### src/rtl/mine_placer_if.sv
// Setup-control <-> mine placer bundle: run parameters in, placement and status out.
// Latency: n/a (wiring only).
// Backpressure: none; start is only honoured while the placer is idle.
interface mine_placer_if #(
    parameter int ROWS   = 5,
    parameter int COLS   = 5,
    parameter int SEED_W = 16
);
    localparam int N     = ROWS * COLS;
    localparam int CNT_W = $clog2(N + 1);

    logic              in_start;
    logic [SEED_W-1:0] in_mult;
    logic [SEED_W-1:0] in_increment;
    logic [SEED_W-1:0] in_seed;
    logic [CNT_W-1:0]  in_mine_num;
    logic [N-1:0]      out_mines;
    logic              out_busy;
    logic              out_done;
    logic              out_error;

    modport master (
        output in_start, in_mult, in_increment, in_seed, in_mine_num,
        input  out_mines, out_busy, out_done, out_error
    );

    modport slave (
        input  in_start, in_mult, in_increment, in_seed, in_mine_num,
        output out_mines, out_busy, out_done, out_error
    );
endinterface

### src/rtl/mine_placer.sv
// LCG-driven placement of a requested number of distinct mines on a ROWS x COLS board.
// Latency: start edge k, CHECK at k+1, one candidate per edge from k+2; best case done after edge k+1+M.
// Backpressure: none; start is ignored while busy, a held start re-arms on the first idle cycle.
module mine_placer #(
    parameter int ROWS      = 5,
    parameter int COLS      = 5,
    parameter int SEED_W    = 16,
    parameter int MAX_TRIES = 1024
) (
    input  logic         in_clka,
    input  logic         in_reset,
    mine_placer_if.slave bus
);
    localparam int N     = ROWS * COLS;
    localparam int IDX_W = $clog2(N);
    localparam int CNT_W = $clog2(N + 1);
    localparam int TRY_W = $clog2(MAX_TRIES + 1);

    localparam logic [IDX_W:0]   N_IDX   = (IDX_W + 1)'(N);
    localparam logic [CNT_W-1:0] N_CNT   = CNT_W'(N);
    localparam logic [TRY_W-1:0] TRY_MAX = TRY_W'(MAX_TRIES);

    typedef enum logic [1:0] {IDLE, CHECK, GEN} state_t;

    state_t            state_q, state_nxt;
    logic [SEED_W-1:0] a_q, a_nxt;
    logic [SEED_W-1:0] c_q, c_nxt;
    logic [SEED_W-1:0] x_q, x_nxt;
    logic [CNT_W-1:0]  num_q, num_nxt;
    logic [CNT_W-1:0]  cnt_q, cnt_nxt;
    logic [TRY_W-1:0]  try_q, try_nxt;
    logic [N-1:0]      mines_q, mines_nxt;
    logic              done_q, done_nxt;
    logic              err_q, err_nxt;

    // Product and sum are both kept at SEED_W bits, so the modulus is free.
    logic [SEED_W-1:0] prod;
    logic [SEED_W-1:0] x_gen;
    logic [IDX_W-1:0]  cand;
    logic              accept;
    logic [CNT_W-1:0]  cnt_inc;
    logic [TRY_W-1:0]  try_inc;

    assign prod    = a_q * x_q;
    assign x_gen   = prod + c_q;
    assign cand    = x_gen[SEED_W-1 -: IDX_W];
    assign accept  = ({1'b0, cand} < N_IDX) && !mines_q[cand];
    assign cnt_inc = cnt_q + CNT_W'(1);
    assign try_inc = try_q + TRY_W'(1);

    always_ff @(negedge in_clka) begin
        if (in_reset) begin
            state_q <= IDLE;
            a_q     <= '0;
            c_q     <= '0;
            x_q     <= '0;
            num_q   <= '0;
            cnt_q   <= '0;
            try_q   <= '0;
            mines_q <= '0;
            done_q  <= 1'b0;
            err_q   <= 1'b0;
        end else begin
            state_q <= state_nxt;
            a_q     <= a_nxt;
            c_q     <= c_nxt;
            x_q     <= x_nxt;
            num_q   <= num_nxt;
            cnt_q   <= cnt_nxt;
            try_q   <= try_nxt;
            mines_q <= mines_nxt;
            done_q  <= done_nxt;
            err_q   <= err_nxt;
        end
    end

    always_comb begin
        state_nxt = state_q;
        a_nxt     = a_q;
        c_nxt     = c_q;
        x_nxt     = x_q;
        num_nxt   = num_q;
        cnt_nxt   = cnt_q;
        try_nxt   = try_q;
        mines_nxt = mines_q;
        done_nxt  = 1'b0;
        err_nxt   = 1'b0;
        case (state_q)
            IDLE: begin
                if (bus.in_start) begin
                    a_nxt     = bus.in_mult;
                    c_nxt     = bus.in_increment;
                    x_nxt     = bus.in_seed;
                    num_nxt   = bus.in_mine_num;
                    cnt_nxt   = '0;
                    try_nxt   = '0;
                    mines_nxt = '0;
                    state_nxt = CHECK;
                end
            end
            CHECK: begin
                if (num_q > N_CNT) begin
                    err_nxt   = 1'b1;
                    state_nxt = IDLE;
                end else if (num_q == '0) begin
                    done_nxt  = 1'b1;
                    state_nxt = IDLE;
                end else begin
                    state_nxt = GEN;
                end
            end
            GEN: begin
                x_nxt   = x_gen;
                try_nxt = try_inc;
                if (accept) begin
                    mines_nxt[cand] = 1'b1;
                    cnt_nxt         = cnt_inc;
                end
                // Completion wins over timeout when both land on the same edge.
                if (accept && (cnt_inc == num_q)) begin
                    done_nxt  = 1'b1;
                    state_nxt = IDLE;
                end else if (try_inc == TRY_MAX) begin
                    err_nxt   = 1'b1;
                    state_nxt = IDLE;
                end
            end
            default: state_nxt = IDLE;
        endcase
    end

    assign bus.out_mines = mines_q;
    assign bus.out_busy  = (state_q != IDLE);
    assign bus.out_done  = done_q;
    assign bus.out_error = err_q;
endmodule

### src/flat_wrapper.sv
// flat-port wrapper written by rule: the top's interface ports become plain ports
module mine_placer_flat 
#(
    parameter int ROWS      = 5,
    parameter int COLS      = 5,
    parameter int SEED_W    = 16,
    parameter int MAX_TRIES = 1024
)
  (in_clka, in_reset, bus_in_start, bus_in_mult, bus_in_increment, bus_in_seed, bus_in_mine_num, bus_out_mines, bus_out_busy, bus_out_done, bus_out_error);
  mine_placer_if #(.ROWS(ROWS), .COLS(COLS), .SEED_W(SEED_W)) bus_i ();
  input  logic in_clka;
  input  logic in_reset;
  input wire logic [$bits(bus_i.in_start)-1:0] bus_in_start;
  input wire logic [$bits(bus_i.in_mult)-1:0] bus_in_mult;
  input wire logic [$bits(bus_i.in_increment)-1:0] bus_in_increment;
  input wire logic [$bits(bus_i.in_seed)-1:0] bus_in_seed;
  input wire logic [$bits(bus_i.in_mine_num)-1:0] bus_in_mine_num;
  output wire logic [$bits(bus_i.out_mines)-1:0] bus_out_mines;
  output wire logic [$bits(bus_i.out_busy)-1:0] bus_out_busy;
  output wire logic [$bits(bus_i.out_done)-1:0] bus_out_done;
  output wire logic [$bits(bus_i.out_error)-1:0] bus_out_error;
  assign bus_i.in_start = bus_in_start;
  assign bus_i.in_mult = bus_in_mult;
  assign bus_i.in_increment = bus_in_increment;
  assign bus_i.in_seed = bus_in_seed;
  assign bus_i.in_mine_num = bus_in_mine_num;
  assign bus_out_mines = bus_i.out_mines;
  assign bus_out_busy = bus_i.out_busy;
  assign bus_out_done = bus_i.out_done;
  assign bus_out_error = bus_i.out_error;
  mine_placer #(.ROWS(ROWS), .COLS(COLS), .SEED_W(SEED_W), .MAX_TRIES(MAX_TRIES)) u_core (.in_clka(in_clka), .in_reset(in_reset), .bus(bus_i));
endmodule
### config.mk
export PLATFORM = asap7
export DESIGN_NAME = mine_placer_flat
export DESIGN_NICKNAME = d
export VERILOG_FILES = /design/src/rtl/mine_placer_if.sv /design/src/rtl/mine_placer.sv /design/src/flat_wrapper.sv
export SDC_FILE = /design/constraint.sdc
export NUM_CORES = 1
export LEC_CHECK = 0
export ABC_CLOCK_PERIOD_IN_PS = 940
export BUFFER_PORTS_ARGS = -buffer_cell BUFx2_ASAP7_75t_R
export CORE_MARGIN = 1
export CORE_UTILIZATION = 30
export CORNER = BC
export DETAILED_ROUTE_END_ITERATION = 7
export HOLD_SLACK_MARGIN = 8.0
export PLACE_DENSITY = 0.59
export RECOVER_POWER = 100
export SYNTH_ARGS = -nofsm -noshare
export SYNTH_HDL_FRONTEND = slang
export SYNTH_SLANG_ARGS = --single-unit
export TNS_END_PERCENT = 20
### constraint.sdc
# times in ps, capacitances in fF
create_clock -name in_clka -period 940 [get_ports in_clka]
set_input_delay 47 -clock in_clka [delete_from_list [all_inputs] [get_ports in_clka]]
set_output_delay 47 -clock in_clka [all_outputs]
set_load 0.5 [all_outputs]
## Yosys cells after proc, flatten, opt, wreduce, memory -nomap -nowiden

Index checks and enable logic that the tools add are counted.

| cells by class | value |
|---|---|
| $add $sub $neg | 3 |
| $mul | 1 |
| magnitude comparators | 4 |
| eq/ne operators | 7 |
| mux-type cells | 28 |
| bitwise operators | 1 |
| reductions and logical operators | 12 |

Operators by type and width:

| kind | count |
|---|---|
| 25-bit two-way mux | 2 |
| 25-bit case mux with 2 select lines | 1 |
| 16-bit case mux with 2 select lines | 1 |
| 25-bit bitwise OR | 1 |
| 11-bit case mux with 2 select lines | 1 |
| 16-bit adder | 1 |
| 16-bit by 16-bit multiplier with 16-bit output | 1 |
| 16-bit two-way mux | 1 |
| 11-bit by 1-bit adder with 11-bit output, second input constant | 1 |
| 11-bit equality test, second input constant | 1 |
| 11-bit two-way mux | 1 |
| 2-bit two-way mux | 5 |
| 5-bit two-way mux | 2 |
| 5-bit case mux with 2 select lines | 1 |
| 1-bit two-way mux | 8 |
| 5-bit by 6-bit less-than comparator with 1-bit output, second input constant | 1 |
| 2-bit case mux with 3 select lines | 1 |
| 2-bit AND reduction | 3 |
| 5-bit by 1-bit adder with 5-bit output, second input constant | 1 |
| 1-bit binary-select mux with 5-bit select | 1 |
| 1-bit demux with 5-bit select | 1 |
| 5-bit equality test | 1 |
| 5-bit by 1-bit >= comparator with 1-bit output, second input constant | 1 |
| 5-bit greater-than comparator, second input constant | 1 |
| 13 further kinds | 17 |

| word-level totals | value |
|---|---|
| register bits | 98 |
| input bits | 56 |
| output and inout port bits | 28 |

## Depth between registers and ports, before layout

Gate-level depths: netlist of the first run.

| depth | value |
|---|---|
| depth in word-level cells | 9 |
| gate-level depth with buffers | 28 |

==> summary.txt, run 1 <==
CTS
  • CTS Hold Buffers Added: 0
  • Clk slew on worst S/H paths: approximately 15 ps
  • Buffer count from post-CTS setup fixing: 0
  • CTS tree: done
  • Total CTS buffers: 9
  • Clock latency on the worst-skew pair: about 50 ps
  • Post-cts gate resize count: 0
  • H-tree lvl count: 3
  • Root Buffer: BUFx8
  • Clock Tree Buf Depth: 2
  • CTS sink cnt: 98

Timing
  • Final Hold Fails: 0
  • RSZ-0062 raised after global routing: false
  • Crit share post-route: 0.930
  • Skew final: about 5.5 ps
  • FMAX: 1140 MHz
  • Worst-Margin Slew: approximately 190 ps
  • Final slew viol count: 0
  • TNS Setup: 0 ps
  • Fin crit period: a little under 900 ps
  • Slew headroom: 0.401
  • Final setup fails: 0

Route
  • DRT Wirelength: about 3100 um
  • Wl on M2: between 1000 and 1500 um
  • Via count: 9464
  • WL/cell: approximately 2.4 um
  • Top layer in use: M5
  • Routed M3 length: around 1600 um
  • DRC marker count from the first detailed-route iteration: slightly above 200
  • Wire length on M4: 236 um
  • Vias/cell: between 7 and 8
  • # DRC: 0
  • Pre-Repair DR Iteration Count: 4
  • Antenna-violating nets left: 0

Place
  • Number of port buffers: slightly above 80
  • Placed Instances: ~1300
  • HPWL Detailed: ~2400 um
  • Placer Congestion: between 0.5 and 0.6

Global route
  • Total Routing Usage GR: 0.0712
  • Wire length of the first global-routing pass: 4830 um
  • Pin count of the biggest net entering global routing: 53
  • GRT Residual Overflow: 0
  • Vias in the first global route: slightly below 9000

Synthesis
  • Post-synthesis register bit count: 98
  • Synth Warn #: 1
  • Synth Flop Type: DFFLQNx1
  • Avg Cell Area, Syn: between 0.1 and 0.15 um2
  • Share of synthesized registers carrying an async set or reset: 0
  • Syn Inst Count: around 1100
  • Distinct cells, synth: 46
  • Synth Net Count: between 1000 and 1500
  • Netlist Area Pre-Place: approximately 140 um2
  • Sequential fraction of the synthesis area: 0.210

Layout
  • Ant diodes: 0
  • Most frequent cells in the layout: 148 x INVx1, 129 x NOR2x1, 98 x DFFLQNx1
  • FF+latch area: around 29 um2
  • Syn-to-layout area delta: 7.23%
  • Share of post-route cells with drive strength above 1: 0.348
  • Commonest non-fill, non-tap cell in the layout: INVx1
  • Final #Nets: roughly 1300
  • Fillers: between 2000 and 2500
  • Multi-input logic area: 95.7 um2
  • Fin cells: 1307

Floorplan
  • Die width: between 20 and 25 um
  • Core area: 448 um2
  • IO Pins: 84
  • DIE AREA: around 540 um2
  • Height of the die: around 23 um
  • Initial core utilization: 0.304
  • Number of core rows: a little under 80

Hold path
  • Hold path cells: 1
  • Hold path endpoint: u_core.x_q[14]$_SDFFE_NP0P_
  • Worst Hold Launch: u_core.x_q[14]$_SDFFE_NP0P_
  • HP Class: reg2reg

Pwr
  • PD cells: 5930 nW/um2
  • Maximum vdd drop: about 1.7 mV
  • Total chip power: 0.867 mW
  • P_leak: ~100 nW

Critical path
  • Critical R2R Capture: u_core.bus.out_mines[0]$_SDFFE_NP0P_
  • Crit path arrival time: ~1400 ps
  • CP Max Fanout: 16
  • R2r worst-path depth: 20
  • Required time worst endpoint: around 1500 ps
  • CP Class: reg2reg
  • Worst R2R Start: u_core.x_q[2]$_SDFFE_NP0P_
  • CP Capture Type: register
  • Critical path launch point type: register
  • R2R setup slack: about 66 ps

Job
  • Max cap viols: 0

Run status
  • Status: finished clean
## synth_stat cells (16+ instances only)
| cell type | n | share of area |
|---|---|---|
| AND2x2 | 28 | 0.018 |
| AND3x1 | 27 | 0.017 |
| AO21x1 | 30 | 0.019 |
| AO32x1 | 28 | 0.024 |
| BUFx2 | 68 | 0.036 |
| DFFLQNx1 | 98 | 0.21 |
| FAx1 | 88 | 0.13 |
| INVx1 | 148 | 0.047 |
| MAJx2 | 17 | 0.016 |
| NAND2x1 | 83 | 0.053 |
| NOR2x1 | 129 | 0.083 |
| OA211x2 | 59 | 0.050 |
| OA21x2 | 20 | 0.015 |
| OAI21x1 | 16 | 0.014 |
| OR2x2 | 48 | 0.031 |
| OR3x1 | 35 | 0.022 |
| OR4x1 | 16 | 0.012 |
| XNOR2x2 | 62 | 0.073 |
| XOR2x2 | 29 | 0.034 |
## through the flow
stage               utilization  hold slack (ps)  worst slack [ps]  cell area (um2)
finish                    0.326             50.8              65.6              146
global route              0.326             55.0              33.5              146
global placement          0.318             51.5               117              143
CTS                       0.327             52.3               101              146
floorplan                     -             43.9               239              136
detailed placement        0.318             51.8               103              143
## where the power goes
part | switching (mW) | internal, mW
registers | 0.0211 | 0.167
logic | 0.291 | 0.240
clock network | 0.0705 | 0.0776
## worst max-delay path by stage
| stage | from | to | slack [ps] |
|---|---|---|---|
| 6_report | u_core.x_q[2]$_SDFFE_NP0P_ | u_core.bus.out_mines[0]$_SDFFE_NP0P_ | 66 |
| 5_1_grt | u_core.x_q[2]$_SDFFE_NP0P_ | u_core.bus.out_mines[12]$_SDFFE_NP0P_ | 33 |
| 4_1_cts | u_core.x_q[2]$_SDFFE_NP0P_ | u_core.bus.out_mines[0]$_SDFFE_NP0P_ | 101 |
| 3_5_place_dp | u_core.x_q[2]$_SDFFE_NP0P_ | u_core.bus.out_mines[0]$_SDFFE_NP0P_ | 103 |
| 3_3_place_gp | u_core.x_q[2]$_SDFFE_NP0P_ | u_core.bus.out_mines[0]$_SDFFE_NP0P_ | 117 |
| 2_1_floorplan | u_core.a_q[1]$_SDFFE_NP0P_ | u_core.bus.out_mines[12]$_SDFFE_NP0P_ | 239 |
## cells by family after synthesis
| logic type | after synthesis | synth area share |
|---|---|---|
| simple gates | 394 | 0.262 |
| buf+inv | 221 | 0.0882 |
| compound gates | 201 | 0.181 |
| fa+ha+maj | 105 | 0.148 |
| flops | 98 | 0.210 |
| xor+xnor | 94 | 0.111 |
## area by class of cell
type                            count  area share
Clock buffer                       11      0.0168
Clock inverter                      5     0.00967
Inverter                          149      0.0448
Multi-Input combinational cell    794       0.654
Sequential cell                    98       0.195
Tap cell                          156      0.0311
Timing Repair Buffer               94      0.0477
## sequential cells by signal, summed over array words and instances (netlist names)
signal and flops:
u_core.x_q 16, u_core.cnt_q 5, u_core.bus.out_error 1, u_core.state_q 2, u_core.num_q 5, u_core.c_q 16, u_core.a_q 16, u_core.bus.out_done 1
u_core.bus.out_mines 25, u_core.try_q 11
## worst max-delay path, stage by stage, from the launching register on
cell,delay (ps)
DFFLQNx1,89
NOR2x1,25
FAx1,44
INVx1,13
FAx1,80
OR3x1,43
FAx1,43
XOR2x2,33
FAx1,100
INVx1,41
AND3x1,27
AND3x1,18
OR4x1,45
NOR2x1,37
OR3x1,38
OA211x2,35
OAI21x1,11
AND4x1,30
AND4x1,50
AND3x1,35
AO32x2,28
## routing by layer
metal | up-vias | GRT usage
M5 | 0 | 0.0189
M4 | 73 | 0.0157
M6 | 0 | 0
M2 | 5400 | 0.167
M7 | - | 0
M3 | 457 | 0.145
M1 | 3534 | -
No activity file was read; power rests on OpenSTA's default activity.
==> run 2: changes to the inputs <==
--- a/config.mk
+++ b/config.mk
@@ -5,14 +5,14 @@
 export SDC_FILE = /design/constraint.sdc
 export NUM_CORES = 1
 export LEC_CHECK = 0
-export ABC_CLOCK_PERIOD_IN_PS = 940
+export ABC_CLOCK_PERIOD_IN_PS = 870
 export BUFFER_PORTS_ARGS = -buffer_cell BUFx2_ASAP7_75t_R
 export CORE_MARGIN = 1
 export CORE_UTILIZATION = 30
 export CORNER = BC
 export DETAILED_ROUTE_END_ITERATION = 7
 export HOLD_SLACK_MARGIN = 8.0
-export PLACE_DENSITY = 0.59
+export PLACE_DENSITY = 0.52
 export RECOVER_POWER = 100
 export SYNTH_ARGS = -nofsm -noshare
 export SYNTH_HDL_FRONTEND = slang
==> constraint.sdc (replaced) <==
# times in ps, capacitances in fF
create_clock -name in_clka -period 870 [get_ports in_clka]
set_input_delay 43.5 -clock in_clka [delete_from_list [all_inputs] [get_ports in_clka]]
set_output_delay 43.5 -clock in_clka [all_outputs]
set_load 0.5 [all_outputs]
==> summary.txt, run 2 (same netlist as run 1, synthesis figures left out) <==
Global route
  • Pin count of the biggest net entering global routing: 57
  • GRT Residual Overflow: 0
  • Wire length of the first global-routing pass: ~5000 um
  • Vias in the first global route: roughly 8800
  • Total Routing Usage GR: 0.0738

Layout
  • Syn-to-layout area delta: 7.43%
  • Share of post-route cells with drive strength above 1: 0.354
  • Fillers: 2134
  • FF+latch area: between 20 and 30 um2
  • Commonest non-fill, non-tap cell in the layout: INVx1
  • Multi-input logic area: around 96 um2
  • Max reg flops: 25
  • Ant diodes: 0
  • Most frequent cells in the layout: 148 x INVx1, 129 x NOR2x1, 98 x DFFLQNx1
  • Final #Nets: about 1300

Floorplan
  • Height of the die: around 23 um
  • DIE AREA: roughly 540 um2
  • Initial core utilization: 0.304
  • Die width: around 23 um
  • Core area: around 450 um2
  • IO Pins: between 80 and 90
  • Number of core rows: approximately 80

Route
  • Pre-Repair DR Iteration Count: 4
  • Antenna-violating nets left: 0
  • WL/cell: roughly 2.5 um
  • # DRC: 0
  • DRT Wirelength: approximately 3300 um
  • Via count: approximately 9600
  • Vias/cell: 7.29
  • DRC marker count from the first detailed-route iteration: 155

Critical path
  • Critical R2R Capture: u_core.bus.out_mines[20]$_SDFFE_NP0P_
  • CP Max Fanout: 14
  • Critical path launch point type: register
  • CP Capture Type: register
  • Crit path arrival time: between 1000 and 1500 ps
  • Required time worst endpoint: roughly 1400 ps
  • CP Class: reg2reg
  • R2R setup slack: about 34 ps
  • R2r worst-path depth: 20
  • Critical path origin: u_core.a_q[4]$_SDFFE_NP0P_
  • Worst R2R Start: u_core.a_q[4]$_SDFFE_NP0P_

Timing
  • Worst-Margin Slew: between 100 and 150 ps
  • WHS: 51.3 ps
  • Final slew viol count: 0
  • FMAX: 1200 MHz
  • TNS Setup: 0 ps
  • Crit share post-route: 0.961
  • RSZ-0062 raised after global routing: false
  • Slew headroom: 0.555
  • Final Hold Fails: 0
  • Final setup fails: 0
  • Fin crit period: 836 ps
  • Skew final: about 4 ps

Job
  • Max cap viols: 0

Place
  • HPWL Detailed: between 2000 and 3000 um
  • Number of port buffers: a little over 80
  • Placer Congestion: approximately 0.56

CTS
  • H-tree lvl count: 3
  • Total CTS buffers: 9
  • CTS sink cnt: around 100
  • CTS Hold Buffers Added: 0
  • Root Buffer: BUFx8
  • Clock latency on the worst-skew pair: 48 ps
  • Clk slew on worst S/H paths: roughly 15 ps
  • CTS tree: done
  • Buffer count from post-CTS setup fixing: 0
  • Clock Tree Buf Depth: 2
  • Post-cts gate resize count: 0

Hold path
  • Hold path endpoint: u_core.x_q[14]$_SDFFE_NP0P_
  • HP Class: reg2reg
  • Worst Hold Launch: u_core.x_q[14]$_SDFFE_NP0P_
  • Hold path cells: 1

Pwr
  • P_leak: ~98 nW
  • Maximum vdd drop: ~2 mV
  • PD cells: roughly 6400 nW/um2

Run status
  • Status: finished clean
==> run 2: worst max-delay path by stage <==
stage / end / slack, ps / cells past startpoint
final: u_core.bus.out_mines[20]$_SDFFE_NP0P_ / 34 / 20
after global routing: u_core.bus.out_mines[13]$_SDFFE_NP0P_ / 5 / 20
after CTS: u_core.bus.out_mines[4]$_SDFFE_NP0P_ / 40 / 20
after detailed placement: u_core.bus.out_mines[20]$_SDFFE_NP0P_ / 42 / 20
after global placement: u_core.bus.out_mines[0]$_SDFFE_NP0P_ / 59 / 20
after floorplan: u_core.bus.out_mines[12]$_SDFFE_NP0P_ / 169 / 23
==> run 2: final cells by class <==
class	count	area share
Clock buffer	10	0.0137
Clock inverter	6	0.00916
Inverter	149	0.0447
Multi-Input combinational cell	794	0.653
Sequential cell	98	0.195
Tap cell	156	0.0311
Timing Repair Buffer	102	0.0528
==> run 2: where the power goes <==
| group | switching [mW] | total (mW) | internal, mW | leakage, nW |
|---|---|---|---|---|
| clock | 0.0767 | 0.146 | 0.0696 | 2.47 |
| combinational | 0.320 | 0.583 | 0.263 | 79.3 |
| sequential | 0.0207 | 0.201 | 0.180 | 15.9 |
| total | 0.417 | 0.930 | 0.513 | 97.7 |
==> run 2: critical path: stages, from the launching register on <==
cell and delay (ps):
DFFLQNx1 64, NOR2x1 21, FAx1 93, XNOR2x2 39, NOR3x2 16, INVx3 13
FAx1 74, AND3x1 34, FAx1 101, INVx1 42, AND3x1 28, AND3x1 18
OR4x2 29, NOR2x1 30, OR3x1 36, OA211x2 35, OAI21x1 11, AND4x1 30
AND4x1 50, AND3x2 34, AO32x2 25
==> run 2: routing by layer <==
layer  global-route usage  up-vias  wire length [um]
M1                      -     3551                 -
M2                  0.179     5508              1350
M3                  0.148      446              1630
M4                 0.0153       76               214
M5                 0.0161        2                65
M6                      0        2                 0
M7                      0        -                 0
==> run 2: per-stage QoR <==
| stage | utilization | setup WS, ps | area (um2) | power [mW] | instances |
|---|---|---|---|---|---|
| 2_1_floorplan | - | 169 | 136 | 0.722 | 1113 |
| 3_3_place_gp | 0.320 | 59.2 | 143 | 0.788 | 1299 |
| 3_5_place_dp | 0.320 | 41.9 | 143 | 0.789 | 1299 |
| 4_1_cts | 0.327 | 40.0 | 147 | 0.935 | 1315 |
| 5_1_grt | 0.327 | 5.08 | 146 | 0.967 | 1315 |
| 6_report | 0.327 | 34.2 | 146 | 0.930 | 1315 |
==> run 3: changes to the inputs <==
--- a/config.mk
+++ b/config.mk
@@ -7,6 +7,7 @@
 export LEC_CHECK = 0
 export ABC_CLOCK_PERIOD_IN_PS = 870
 export BUFFER_PORTS_ARGS = -buffer_cell BUFx2_ASAP7_75t_R
+export CORE_ASPECT_RATIO = 0.7
 export CORE_MARGIN = 1
 export CORE_UTILIZATION = 30
 export CORNER = BC
@@ -14,6 +15,7 @@
 export HOLD_SLACK_MARGIN = 8.0
 export PLACE_DENSITY = 0.52
 export RECOVER_POWER = 100
+export SKIP_CTS_REPAIR_TIMING = 1
 export SYNTH_ARGS = -nofsm -noshare
 export SYNTH_HDL_FRONTEND = slang
 export SYNTH_SLANG_ARGS = --single-unit
==> summary.txt, run 3 (same netlist as run 1, synthesis figures left out) <==
Run status
  • Status: finished clean

Layout
  • Max reg flops: 25
  • Final #Nets: roughly 1300
  • FF+latch area: roughly 29 um2
  • Syn-to-layout area delta: 6.98%
  • Commonest non-fill, non-tap cell in the layout: INVx1
  • Fillers: around 2200
  • Most frequent cells in the layout: 149 x INVx1, 129 x NOR2x1, 98 x DFFLQNx1
  • Multi-input logic area: about 96 um2
  • Share of post-route cells with drive strength above 1: 0.352
  • Final Instance Area: 146 um2
  • Ant diodes: 0

Floorplan
  • Core area: approximately 450 um2
  • Height of the die: just under 20 um
  • Die width: 27.5 um
  • Number of core rows: 65
  • IO Pins: 84
  • Initial core utilization: 0.305
  • DIE AREA: ~550 um2

CTS
  • CTS sink cnt: between 90 and 100
  • Clk slew on worst S/H paths: ~16 ps
  • Clock latency on the worst-skew pair: 48 ps
  • CTS tree: done
  • Root Buffer: BUFx8
  • Clock Tree Buf Depth: 2
  • H-tree lvl count: 3
  • Total CTS buffers: 9

Critical path
  • CP Max Fanout: 14
  • CP max stage delay: between 90 and 100 ps
  • CP delay by family, top: simple AND/OR/NAND/NOR gates
  • CP Class: reg2reg
  • Critical-path top delay cell: FAx1
  • Critical path origin: u_core.x_q[2]$_SDFFE_NP0P_
  • Most used cell, CP: AND3x1
  • CP bufs+invs: 3
  • Critical path depth: 21
  • Crit path arrival time: between 1000 and 1500 ps
  • Crit path to: u_core.bus.out_mines[1]$_SDFFE_NP0P_
  • Worst R2R Start: u_core.x_q[2]$_SDFFE_NP0P_
  • Critical path launch point type: register
  • Critical R2R Capture: u_core.bus.out_mines[1]$_SDFFE_NP0P_
  • R2r worst-path depth: 21
  • Cell Chain, Critical Path: NOR2x1, FAx1, XNOR2x2, NOR3x2, INVx1, FAx1, AND3x1, FAx1, BUFx2, INVx1, AND3x1, AND3x1, OR4x1, NOR2x1, OR3x1, OA211x2, OAI21x1, AND4x1, AND4x1, AND3x1, AO32x1
  • Required time worst endpoint: 1351 ps
  • CP Capture Type: register
  • R2R setup slack: between 50 and 60 ps

Global route
  • Vias in the first global route: about 8900
  • Total Routing Usage GR: 0.0757
  • Pin count of the biggest net entering global routing: between 60 and 70
  • GRT Residual Overflow: 0
  • Wire length of the first global-routing pass: 5100 um

Timing
  • Worst-Margin Slew: around 190 ps
  • Final setup fails: 0
  • Skew final: 3.59 ps
  • Fin crit period: around 800 ps
  • Slew headroom: 0.416
  • FMAX: ~1200 MHz
  • Crit share post-route: 0.941
  • Final slew viol count: 0
  • TNS Setup: 0 ps
  • Final Hold Fails: 0
  • RSZ-0062 raised after global routing: false

Route
  • Via count: between 9000 and 10000
  • Pre-Repair DR Iteration Count: 5
  • DRC marker count from the first detailed-route iteration: 238
  • Vias/cell: roughly 7.5
  • # DRC: 0
  • DRT Wirelength: ~3400 um
  • Antenna-violating nets left: 0
  • WL/cell: roughly 2.5 um

Pwr
  • Maximum vdd drop: roughly 2.5 mV
  • PD cells: between 6000 and 7000 nW/um2
  • P_leak: about 97 nW

Place
  • Placer Congestion: 0.578
  • Placed cell areas: 143 um2
  • HPWL Detailed: about 2600 um
  • Number of port buffers: 83

Hold path
  • HP Class: reg2reg
  • Hold path cells: 1

Job
  • Max cap viols: 0
-- run 3: where the power goes --
group          internal (mW)  switching (mW)
Clock                 0.0552          0.0724
Sequential             0.180          0.0210
Combinational          0.263           0.323
Total                  0.499           0.417
-- run 3: how the worst min path moves through the flow --
stage	start	endpoint	slack (ps)
floorplan	u_core.x_q[14]$_SDFFE_NP0P_	u_core.x_q[14]$_SDFFE_NP0P_	44
global placement	u_core.x_q[14]$_SDFFE_NP0P_	u_core.x_q[14]$_SDFFE_NP0P_	51
detailed placement	u_core.x_q[14]$_SDFFE_NP0P_	u_core.x_q[14]$_SDFFE_NP0P_	51
CTS	u_core.x_q[14]$_SDFFE_NP0P_	u_core.x_q[14]$_SDFFE_NP0P_	52
global route	u_core.x_q[14]$_SDFFE_NP0P_	u_core.x_q[14]$_SDFFE_NP0P_	52
finish	u_core.x_q[14]$_SDFFE_NP0P_	u_core.x_q[14]$_SDFFE_NP0P_	50
-- run 3: cell type report --
type	count	area share
multi-input combinational	794	0.656
sequential	98	0.196
timing repair buffer	102	0.0535
inverter	149	0.0447
tap	163	0.0326
clock buffer	10	0.0116
clock inverter	6	0.00560
-- run 3: layer usage --
metal / track usage / vias up / routed length (um)
M4: 0.0265 / 78 / 296
M2: 0.195 / 5682 / 1500
M1: - / 3552 / -
M5: 0.0130 / 0 / 66
M6: 0 / 0 / 0
M7: 0 / - / 0
M3: 0.135 / 560 / 1500
-- run 3: through the flow --
stage,total power [mW],setup slack (ps),utilization,hold WS [ps],std cells
finish,0.916,51.8,0.327,50.2,1322
CTS,0.917,34.8,0.327,51.7,1320
global placement,0.788,53.2,0.321,51.3,1304
global route,0.950,19.6,0.327,52.2,1322
detailed placement,0.788,38.6,0.321,50.7,1304
floorplan,0.722,169,-,43.9,1113
